==> src/rtl/vram_scanout.sv <==
// 640x480@60 scanout reader for a 320x240 RGB565 frame buffer, each source pixel doubled in x and y.
// Optional colour-bar generator on a test_pattern input when VRAM_SCANOUT_TESTPATTERN_EN is defined.
module vram_scanout #(
    parameter int unsigned H_ACTIVE = 640,
    parameter int unsigned H_FP     = 16,
    parameter int unsigned H_SYNC   = 96,
    parameter int unsigned H_BP     = 48,
    parameter int unsigned V_ACTIVE = 480,
    parameter int unsigned V_FP     = 10,
    parameter int unsigned V_SYNC   = 2,
    parameter int unsigned V_BP     = 33,
    parameter int unsigned FB_WIDTH = 320
) (
    input  logic        clk,
    input  logic        reset_n,
    output logic [16:0] vram_address_p2,
    output logic        vram_writeEnable_p2,
    output logic [15:0] vram_dataIn_p2,
    input  logic [15:0] vram_dataOut_p2,
`ifdef VRAM_SCANOUT_TESTPATTERN_EN
    input  logic        test_pattern,
`endif
    output logic        hsync,
    output logic        vsync,
    output logic        de,
    output logic [4:0]  red,
    output logic [5:0]  green,
    output logic [4:0]  blue,
    output logic        frame_start
);

    localparam int unsigned H_TOTAL  = H_ACTIVE + H_FP + H_SYNC + H_BP;
    localparam int unsigned V_TOTAL  = V_ACTIVE + V_FP + V_SYNC + V_BP;
    localparam logic [9:0]  H_LAST   = 10'(H_TOTAL - 1);
    localparam logic [9:0]  V_LAST   = 10'(V_TOTAL - 1);
    localparam logic [9:0]  HS_START = 10'(H_ACTIVE + H_FP);
    localparam logic [9:0]  HS_END   = 10'(H_ACTIVE + H_FP + H_SYNC);
    localparam logic [9:0]  VS_START = 10'(V_ACTIVE + V_FP);
    localparam logic [9:0]  VS_END   = 10'(V_ACTIVE + V_FP + V_SYNC);

    logic [9:0]  h_q, h_d, v_q, v_d;
    logic [16:0] line_base_q, line_base_d;
    logic        active, hs_raw, vs_raw, first;

    // Counter-time state
    always_comb begin
        h_d         = h_q + 10'd1;
        v_d         = v_q;
        line_base_d = line_base_q;
        if (h_q == H_LAST) begin
            h_d = '0;
            if (v_q == V_LAST) begin
                v_d         = '0;
                line_base_d = '0;
            end else begin
                v_d = v_q + 10'd1;
                // Advance the source line after the second copy of each line
                if (v_q[0] && (v_q < 10'(V_ACTIVE - 1))) begin
                    line_base_d = line_base_q + 17'(FB_WIDTH);
                end
            end
        end
    end

    always_ff @(posedge clk) begin
        if (!reset_n) begin
            h_q         <= '0;
            v_q         <= '0;
            line_base_q <= '0;
        end else begin
            h_q         <= h_d;
            v_q         <= v_d;
            line_base_q <= line_base_d;
        end
    end

    always_comb begin
        active          = (h_q < 10'(H_ACTIVE)) && (v_q < 10'(V_ACTIVE));
        hs_raw          = (h_q >= HS_START) && (h_q < HS_END);
        vs_raw          = (v_q >= VS_START) && (v_q < VS_END);
        first           = (h_q == '0) && (v_q == '0);
        vram_address_p2 = active ? (line_base_q + 17'(h_q[9:1])) : '0;
    end

    assign vram_writeEnable_p2 = 1'b0;
    assign vram_dataIn_p2      = '0;

    // Stage 1: timing flags aligned with the read data arriving next cycle
    logic        act1_q, hs1_q, vs1_q, first1_q;
    logic [15:0] pix;

`ifdef VRAM_SCANOUT_TESTPATTERN_EN
    localparam int unsigned BAR_W = H_ACTIVE / 8;
    logic [2:0] bar_d, bar1_q;

    always_comb begin
        bar_d = '0;
        for (int unsigned k = 1; k < 8; k++) begin
            if (h_q >= 10'(k * BAR_W)) bar_d = 3'(k);
        end
    end

    always_ff @(posedge clk) begin
        if (!reset_n) bar1_q <= '0;
        else          bar1_q <= bar_d;
    end

    always_comb begin
        pix = vram_dataOut_p2;
        if (test_pattern) begin
            unique case (bar1_q)
                3'd0:    pix = 16'hFFFF;
                3'd1:    pix = 16'hFFE0;
                3'd2:    pix = 16'h07FF;
                3'd3:    pix = 16'h07E0;
                3'd4:    pix = 16'hF81F;
                3'd5:    pix = 16'hF800;
                3'd6:    pix = 16'h001F;
                default: pix = 16'h0000;
            endcase
        end
    end
`else
    assign pix = vram_dataOut_p2;
`endif

    logic        de_q, hsync_q, vsync_q, fs_q;
    logic [15:0] rgb_q, rgb_d;

    assign rgb_d = act1_q ? pix : 16'h0000;

    always_ff @(posedge clk) begin
        if (!reset_n) begin
            act1_q   <= 1'b0;
            hs1_q    <= 1'b0;
            vs1_q    <= 1'b0;
            first1_q <= 1'b0;
            de_q     <= 1'b0;
            hsync_q  <= 1'b1;
            vsync_q  <= 1'b1;
            fs_q     <= 1'b0;
            rgb_q    <= '0;
        end else begin
            act1_q   <= active;
            hs1_q    <= hs_raw;
            vs1_q    <= vs_raw;
            first1_q <= first;
            de_q     <= act1_q;
            hsync_q  <= ~hs1_q;
            vsync_q  <= ~vs1_q;
            fs_q     <= first1_q;
            rgb_q    <= rgb_d;
        end
    end

    assign de          = de_q;
    assign hsync       = hsync_q;
    assign vsync       = vsync_q;
    assign frame_start = fs_q;
    assign red         = rgb_q[15:11];
    assign green       = rgb_q[10:5];
    assign blue        = rgb_q[4:0];

endmodule
==> config.mk <==
export PLATFORM = ihp-sg13g2
export DESIGN_NAME = vram_scanout
export DESIGN_NICKNAME = d
export VERILOG_FILES = /design/src/rtl/vram_scanout.sv
export SDC_FILE = /design/constraint.sdc
export NUM_CORES = 1
export LEC_CHECK = 0
export BUFFER_PORTS_ARGS = -buffer_cell sg13g2_buf_2
export CAP_MARGIN = 10
export CORE_UTILIZATION = 39
export CTS_CLUSTER_SIZE = 5
export DETAILED_ROUTE_END_ITERATION = 10
export HOLD_SLACK_MARGIN = 0.03
export PLACE_DENSITY = 0.65
export SYNTH_ARGS = -nofsm -noshare
export SYNTH_HDL_FRONTEND = slang
export SYNTH_SLANG_ARGS = --single-unit
export TNS_END_PERCENT = 30
==> constraint.sdc <==
create_clock -name clk -period 2.7 [get_ports clk]
set_input_delay 0.27 -clock clk [delete_from_list [all_inputs] [get_ports clk]]
set_output_delay 0.27 -clock clk [all_outputs]
set_load 0.005 [all_outputs]
==> results of run 1 <==
[worst paths after layout]
| kind | start | end | slack, ns | cells past startpoint |
|---|---|---|---|---|
| hold / removal | vram_dataOut_p2[7] | rgb_q[7]$_SDFF_PN0_ | 0.18 | 2 |
| hold reg to reg | hs1_q$_SDFF_PN0_ | hsync$_SDFF_PN1_ | 0.25 | 1 |
| setup reg to reg | v_q[2]$_SDFFE_PN0P_ | line_base_q[12]$_SDFFE_PN0P_ | 1.14 | 5 |
| setup / recovery | h_q[8]$_SDFF_PP0_ | vram_address_p2[14] | 0.84 | 7 |
[per-stage QoR]
| step | hold WS (ns) | cell area, µm² | worst slack [ns] | instances |
|---|---|---|---|---|
| 2_1_floorplan | 0.226 | 5660 | 1.36 | 377 |
| 3_3_place_gp | 0.228 | 5960 | 1.16 | 411 |
| 3_5_place_dp | 0.237 | 5960 | 1.14 | 411 |
| 4_1_cts | 0.163 | 6090 | 0.857 | 421 |
| 5_1_grt | 0.148 | 6090 | 0.694 | 421 |
| 6_report | 0.177 | 6090 | 0.839 | 421 |
[cell families after synthesis]
| logic type | after synthesis | synth area share, % |
|---|---|---|
| other | 2 | 0.282 |
| and+or+nand+nor | 150 | 26.5 |
| xor gates and xnor gates | 35 | 9.86 |
| AOI/OAI and AO/OA | 23 | 4.54 |
| buffers and inverters | 42 | 6.52 |
| DFF | 55 | 52.3 |
[where the power goes]
| group | switching, mW | internal, mW |
|---|---|---|
| registers | 0.00514 | 1.11 |
| logic | 0.0312 | 0.0224 |
| clock network | 0.168 | 0.124 |
| total | 0.204 | 1.26 |
[cell type report]
type                    instances  area [µm²]
fillers                       791        6860
multi-input cells             208        2110
repair buffers                 67         584
flip-flops and latches         55        2690
clock buffers                   9         131
inverters                       9        49.0
tie cells                      72         523
clock inverters                 1        5.44
[routing by layer]
layer,part of all wire (%),global-route usage (%),vias up
Metal1,-,-,1205
Metal2,51,13.7,920
Metal3,48,9.09,14
Metal4,0.68,0,0
Metal5,0,0,-
[worst max-delay path, delay by kind of cell (launching register included)]
| kind | cells | cell delay, ns |
|---|---|---|
| AO/OA/AOI/OAI | 1 | 0.39 |
| XOR/XNOR | 1 | 0.13 |
| buffers and inverters | 2 | 0.25 |
| flip-flops | 1 | 0.23 |
| AND/OR/NAND/NOR | 3 | 0.35 |
[sequential cells by signal (all words and copies together), names as in the netlist]
register	cells
hs1_q	1
h_q	10
line_base_q	11
rgb_q	16
v_q	10
first1_q	1
de	1
hsync	1
act1_q	1
vs1_q	1
vsync	1
frame_start	1
[placed cells by master (no fill, tap or decap), types with 2 or more instances in the layout]
cell type,instances
buf_4,9
a21oi_1,6
and2_1,36
nor2_1,43
and4_1,3
a221oi_1,3
nand2b_1,2
buf_2,54
nor3_1,5
tiehi,55
xnor2_1,15
tielo,17
nor4_1,9
o21ai_1,11
nand4_1,15
inv_1,10
buf_1,13
xor2_1,20
a21o_1,2
and3_1,4
nand3_1,10
dfrbpq_1,55
nor4_2,2
or3_1,2
nand2_1,17
==> flow_summary.yaml, run 1 <==
clock_network:
  clk_pin_slew_ns: 0.05
  h-tree-depth: 3
  cts_sinks: 55
  cts-resized-gates: 0
  cts_setup_buffers: 0
  insertion_delay_ns: 0.24
  cts_made_buffers: 9
  cts-root-buf: "buf_4"
  ctsLongestPathBuffers: 2
  postCtsHoldBufs: 0
  cts_tree: "done"
detailed_routing:
  wire_per_inst_um: 21.5
  drt_iter0_markers: 89
  routed_via_density: 5.08
  vias: 2139
  drc: 0
  totalWireLength_um: 9060
  routed-wl-metal3_um: 4380
  antenna_left: 0
  drt_pre_antenna_iters: 4
  dr_wl_metal4_um: 62
  route.layer.metal2.wl_um: 4610
sta:
  setup_violations: 0
  tightest_slew_ns: 0.551
  setup_tns_ns: 0
  final_hold_viol_count: 0
  fin_skew_ns: 0.00531
  fin_crit_ns: 1.86
  drv_slew: 0
  fanout_violations: 0
  rsz0062_at_grt: "no"
  min_period_over_period_pct: 68.9
  max_freq_mhz: 537
  maxSlewHeadroom_pct: 78.0
floorplanning:
  die_w_um: 150
  fp.dieH_um: 150
  die_area_mm2: 0.0225
  fp.coreArea_mm2: 0.0130
  rows: 30
  ios: 72
  start_util_pct: 39.8
  taps: 0
grt:
  grt_pass1_wl_um: 14000
  grt_pass1_vias: 2285
  grt_overflow: 0
  antenna_found_initial: 0
  grt_max_degree: 9
  grt_usage_pct: 5.58
logic_synthesis:
  yosys_register_bits: 55
  synthesis.area_mm2: 0.00515
  synth_cell_types: 29
  synth_warnings: 1
  synth_common_cells: "dfrbpq_1 (55), nor2_1 (43), and2_1 (36), buf_1 (27), xor2_1 (20)"
  ys_seq_area_share_pct: 52.3
  ys.flop_type: "dfrbpq_1"
  synth_top_area_cell: "dfrbpq_1"
  syn_area_per_cell_um2: 16.8
  synth_area_leaders: "dfrbpq_1 (52%), and2_1 (6.3%), nor2_1 (6.1%)"
  synthCells: 307
  synth.most_common_cell: "dfrbpq_1"
  netlist.area_leader.share_pct: 52.3
worst_setup_path:
  crit_chain: "buf_1, or2_1, a221oi_1, nor4_1, xnor2_1, nor2_1, buf_2"
  crit_type: "reg -> out"
  crit_path_end_kind: "output pin"
  startpoint_type: "flip-flop"
  slowest_delay_ns: 0.39
  worst-path-max-fanout: 8
  worst_path_max_delay_cell: "a221oi_1"
  required_ns: 2.43
  arrival_ns: 1.59
layout:
  postLayoutCoreUtil_pct: 47.0
  area_growth_pct: 18.3
  final_nets: 440
  diodes: 0
  drive_gt1_share_pct: 15.4
power_and_ir_drop:
  max-vdd-ir-drop_mv: 4.44
  cellLeakagePower_nw: 448
  powerDensity_mw_per_mm2: 240
  power_mw: 1.46
placed_design:
  gp_congestion: 0.492
  port_buffers: 54
  hpwl_um: 7130
worst_hold_path:
  min_path_type: "in -> reg"
run_status:
  status: "finished, final reports clean"
run:
  maxCapViolations: 0
(Power assumes the default switching activity.)
==> run 2: changes to the inputs <==
ABC_AREA = 1   (was default)
clock period = 1.88 ns   (was 2.7 ns; I/O delays follow)
==> run 2 against run 1 <==
Net effect:
- sequential cell count stayed put
- routed wire length grew 6.7%
- register-to-register slack lost 0.81 ns
- first-iteration DRC count shrank 16%
- final cell count increased by 17%
- combinational power up 49%
- critical path type unchanged
- largest cell class unchanged
==> flow_summary.yaml, run 2 <==
worst_setup_path:
  worst_path_max_delay_cell: "dfrbpq_1"
  arrival_ns: 1.46
  crit_chain: "inv_1, nand2_1, nor3_1, inv_1, nand2_1, nor3_2, inv_2, buf_1, nor3_1, buf_2"
  path_buf_inv: 5
  worst-path-max-fanout: 7
  crit_path_end_kind: "output pin"
  slowest_delay_ns: 0.22
  cp_top_family: "buffers and inverters"
  crit_type: "reg -> out"
  required_ns: 1.69
  r2r_setup_slack_ns: 0.33
  startpoint_type: "flip-flop"
floorplanning:
  taps: 0
  fp.dieH_um: 150
  rows: 30
  start_util_pct: 39.7
  die_area_mm2: 0.0225
  ios: 72
  die_w_um: 150
  fp.coreArea_mm2: 0.0130
logic_synthesis:
  synth_top_area_cell: "dfrbpq_1"
  synth.most_common_cell: "nor2_1"
  synth_cell_types: 21
  netlist.area_leader.share_pct: 52.2
  synth_area_leaders: "dfrbpq_1 (52%), nor2_1 (8.6%), nand2_1 (7.9%)"
  synth_common_cells: "nor2_1 (61), nand2_1 (56), dfrbpq_1 (55), inv_1 (51), nor3_1 (35)"
  synthesis.area_mm2: 0.00516
  synth_warnings: 1
  ys_seq_area_share_pct: 52.2
  yosys_register_bits: 55
  syn_area_per_cell_um2: 13.9
  synthCells: 370
  ys.flop_type: "dfrbpq_1"
sta:
  fin_crit_ns: 1.64
  rsz0062_at_grt: "no"
  drv_slew: 0
  worst_slack_ns: 0.236
  fanout_violations: 0
  max_freq_mhz: 608
  tightest_slew_ns: 0.286
  setup_tns_ns: 0
  setup_violations: 0
  maxSlewHeadroom_pct: 88.6
  fin_skew_ns: 0.00938
  min_period_over_period_pct: 87.4
  final_hold_viol_count: 0
  fin_hold_ws_ns: 0.0970
grt:
  grt_usage_pct: 6.02
  grt_busiest_layer: "Metal2"
  metal3_usage_pct: 9.91
  grtUsagemetal4_pct: 0
  grt_max_degree: 9
  grt_pass1_wl_um: 15300
  antenna_found_initial: 0
  globalRoutemetal2Util_pct: 14.7
  grt_pass1_vias: 2569
  grt_overflow: 0
power_and_ir_drop:
  max-vdd-ir-drop_mv: 6.59
  p_int_mw: 1.81
  p_switching_mw: 0.296
  cellLeakagePower_nw: 440
  clkPwrFrac_pct: 20.2
  power.share.switching_pct: 14.1
  power_mw: 2.10
  powerDensity_mw_per_mm2: 338
  power_frac_seq_pct: 76.0
  combPwrFrac_pct: 3.8
clock_network:
  clk_pin_slew_ns: 0.06
  postCtsHoldBufs: 0
  cts_made_buffers: 9
  h-tree-depth: 3
  cts_sinks: 55
  cts-resized-gates: 0
  cts_tree: "done"
  cts-root-buf: "buf_4"
  cts_setup_buffers: 0
  insertion_delay_ns: 0.24
  ctsLongestPathBuffers: 2
detailed_routing:
  vias: 2463
  totalWireLength_um: 9660
  drt_iter0_markers: 75
  antenna_left: 0
  routed_via_density: 5.02
  wire_per_inst_um: 19.7
  drt_pre_antenna_iters: 4
  drc: 0
placed_design:
  port_buffers: 54
  pre_cts_ws_ns: 0.310
  gp_congestion: 0.483
  hpwl_um: 7920
layout:
  regMostFlops: "rgb_q"
  top_regs: "rgb_q x16, line_base_q x11"
  drive_gt1_share_pct: 14.7
  layout_commonest_cell: "nor2_1"
  diodes: 0
  largest_register_ffs: 16
  final_nets: 510
  layout_common_cells: "nor2_1 (60), nand2_1 (56), dfrbpq_1 (55), tiehi (55), buf_2 (54)"
  area_growth_pct: 20.4
worst_hold_path:
  min_path_type: "in -> reg"
run_status:
  status: "finished, final reports clean"
run:
  maxCapViolations: 0
-- run 2: worst paths after layout --
kind                                     startpoint  cells after the start                           end
worst max-delay path            v_q[9]$_SDFFE_PN0P_                     10           vram_address_p2[11]
worst max register to register  v_q[5]$_SDFFE_PN0P_                     10  line_base_q[16]$_SDFFE_PN0P_
worst min register to register     vs1_q$_SDFF_PN0_                      1              vsync$_SDFF_PN1_
worst min-delay path             vram_dataOut_p2[0]                      2           rgb_q[0]$_SDFF_PN0_
-- run 2: cell type report --
type,count,area [µm²]
Inverter,51,279
Clock buffer,9,131
Tie cell,72,523
Timing Repair Buffer,62,548
Sequential cell,55,2690
Clock inverter,1,5.44
Fill cell,819,6800
Multi-Input combinational cell,241,2030
-- run 2: cell families (layout without fill, tap and decap cells) --
group	after synthesis	count (layout)	share of synthesized area, %
AND/OR/NAND/NOR	213	213	34.0
buffers and inverters	72	123	8.33
flip-flops	55	55	52.2
AO/OA/AOI/OAI	26	26	4.64
other	2	72	0.281
XOR/XNOR	2	2	0.563
-- run 2: routing by layer --
layer	vias up	wire, µm
Metal1	1367	-
Metal2	1057	5040
Metal3	39	4430
Metal4	0	191
Metal5	-	0
-- run 2: power groups by stage --
stage / Combinational (mW) / Sequential (mW) / Clock [mW]
global placement: 0.0772 / 1.62 / 0
finish: 0.0799 / 1.60 / 0.424
detailed placement: 0.0779 / 1.62 / 0
CTS: 0.0784 / 1.60 / 0.446
floorplan: 0.0498 / 1.62 / 0
global route: 0.0919 / 1.60 / 0.487
-- run 2: metrics by stage --
stage | utilization (%) | std cells | instance area [µm²]
global placement | 46.6 | 481 | 6060
floorplan | - | 440 | 5670
detailed placement | 46.6 | 481 | 6060
CTS | 47.7 | 491 | 6200
global route | 47.8 | 491 | 6210
finish | 47.8 | 491 | 6210
==> run 3: changes to the inputs <==
ABC_AREA = default   (was 1)
TNS_END_PERCENT = default   (was 30)
==> run 3 against run 2 <==
Net effect:
- routed wire length fell by 7.6%
- final cell count fell by 14%
- non-clock buffer count rose by 7
- first-iteration DRC count rose by 25%
- core utilization fell by 0.57 points
- worst setup slack improved by 0.024 ns
- largest power group unchanged
==> flow_summary.yaml, run 3 (synthesis gave the netlist of run 1 again) <==
run_status:
  status: "finished, final reports clean"
placed_design:
  port_buffers: 54
  gp_congestion: 0.492
  hpwl_um: 6990
worst_hold_path:
  hold_start: "vram_dataOut_p2[1]"
  min_path_type: "in -> reg"
detailed_routing:
  route.layer.metal2.wl_um: 4350
  antenna_left: 0
  drc: 0
  routed_via_density: 5.17
  routed-wl-metal3_um: 4320
  top_layer_used: "Metal5"
  dr_wl_metal4_um: 248
  drt_pre_antenna_iters: 4
  totalWireLength_um: 8920
  vias: 2186
  wire_per_inst_um: 21.1
  drt_iter0_markers: 94
grt:
  grt_max_degree: 9
  antenna_found_initial: 0
  grt_usage_pct: 5.54
  grt_overflow: 0
  grt_pass1_wl_um: 14000
  grt_pass1_vias: 2279
power_and_ir_drop:
  cellLeakagePower_nw: 449
  powerDensity_mw_per_mm2: 344
  max-vdd-ir-drop_mv: 4.93
sta:
  setup_violations: 0
  setup_tns_ns: 0
  max_freq_mhz: 617
  maxSlewHeadroom_pct: 83.8
  tightest_slew_ns: 0.406
  final_hold_viol_count: 0
  min_period_over_period_pct: 86.2
  drv_slew: 0
  fanout_violations: 0
  fin_skew_ns: 0.00854
  fin_crit_ns: 1.62
  rsz0062_at_grt: "no"
worst_setup_path:
  r2r_start: "h_q[1]$_SDFF_PP0_"
  required_ns: 1.69
  critPathMostFrequentCell: "nor2_1"
  crit_path_end_kind: "output pin"
  slowest_delay_ns: 0.24
  crit_type: "reg -> out"
  crit_start: "h_q[9]$_SDFF_PP0_"
  worst_path_max_delay_cell: "dfrbpq_1"
  worst-path-max-fanout: 7
  arrival_ns: 1.43
  startpoint_type: "flip-flop"
  crit_chain: "buf_1, nor2_1, nor3_1, o21ai_1, xor2_1, nor2_1, buf_2"
layout:
  postLayoutCoreUtil_pct: 47.2
  diodes: 0
  final_nets: 442
  regMostFlops: "rgb_q"
  largest_register_ffs: 16
  top_regs: "rgb_q x16, line_base_q x11"
  layout_commonest_cell: "buf_2"
  area_growth_pct: 18.7
  final.fill_count: 777
  layout_common_cells: "buf_2 (57), dfrbpq_1 (55), tiehi (55)"
  drive_gt1_share_pct: 16.1
clock_network:
  ctsLongestPathBuffers: 2
  clk_pin_slew_ns: 0.05
  cts_made_buffers: 9
  cts-root-buf: "buf_4"
  cts_sinks: 55
  h-tree-depth: 3
  cts_tree: "done"
  postCtsHoldBufs: 0
  insertion_delay_ns: 0.23
floorplanning:
  fp.dieH_um: 150
  fp.coreArea_mm2: 0.0130
  taps: 0
  die_area_mm2: 0.0225
  die_w_um: 150
  ios: 72
  start_util_pct: 39.8
  rows: 30
run:
  maxCapViolations: 0
==> run 3: cell types whose count changed in the layout (fill, tap and decap cells not counted), moves of 17 or more <==
cell     previous run  this run
xor2_1              0        20
nor2_1             60        43
nor2b_1            23         0
and2_1              0        36
inv_1              51        10
nor3_1             34         5
nand2_1            56        17
==> run 3: path summary, 6_finish.rpt <==
check,end,slack (ns),cells past startpoint
min reg2reg,hsync$_SDFF_PN1_,0.25,1
max reg2reg,line_base_q[9]$_SDFFE_PN0P_,0.27,6
min,rgb_q[1]$_SDFF_PN0_,0.10,2
max,vram_address_p2[10],0.26,7
==> run 3: per-layer routing <==
layer,GRT usage (%),vias to the layer above
Metal5,0,-
Metal2,13.0,929
Metal1,-,1212
Metal4,0.227,2
Metal3,9.31,43
==> run 3: metrics by stage <==
step | hold WS, ns | std cells | power [mW] | instance area (µm²) | setup slack (ns)
3_5_place_dp | 0.236 | 412 | 1.70 | 5970 | 0.305
2_1_floorplan | 0.226 | 377 | 1.67 | 5660 | 0.538
3_3_place_gp | 0.228 | 412 | 1.70 | 5970 | 0.379
6_report | 0.101 | 423 | 2.11 | 6110 | 0.260
4_1_cts | 0.0854 | 422 | 2.12 | 6100 | 0.152
5_1_grt | 0.0673 | 423 | 2.17 | 6110 | 0.0620
==> run 3: power by group <==
part / internal [mW] / switching, mW
Combinational: 0.0321 / 0.0448
Clock: 0.179 / 0.247
Sequential: 1.60 / 0.00696
==> run 3: critical path, delay by kind of cell (launching register included) <==
kind / cells / cell delay [ns]
and+or+nand+nor: 3 / 0.45
buffers and inverters: 2 / 0.26
DFF: 1 / 0.24
AOI/OAI and AO/OA: 1 / 0.12
xor gates and xnor gates: 1 / 0.11
==> run 3: area by class of cell <==
class | instances | area, µm² | area share [%]
flip-flops and latches | 55 | 2690 | 44.1
multi-input cells | 208 | 2110 | 34.5
repair buffers | 69 | 604 | 9.88
tie cells | 72 | 523 | 8.55
clock buffers | 9 | 131 | 2.14
inverters | 9 | 49.0 | 0.801
clock inverters | 1 | 5.44 | 0.0890
==> run 3: repair_timing <==
action / in CTS / in global routing
resized for setup: 0 / 0
setup buffers: 0 / 1
setup endpoints to repair: 0 / 1
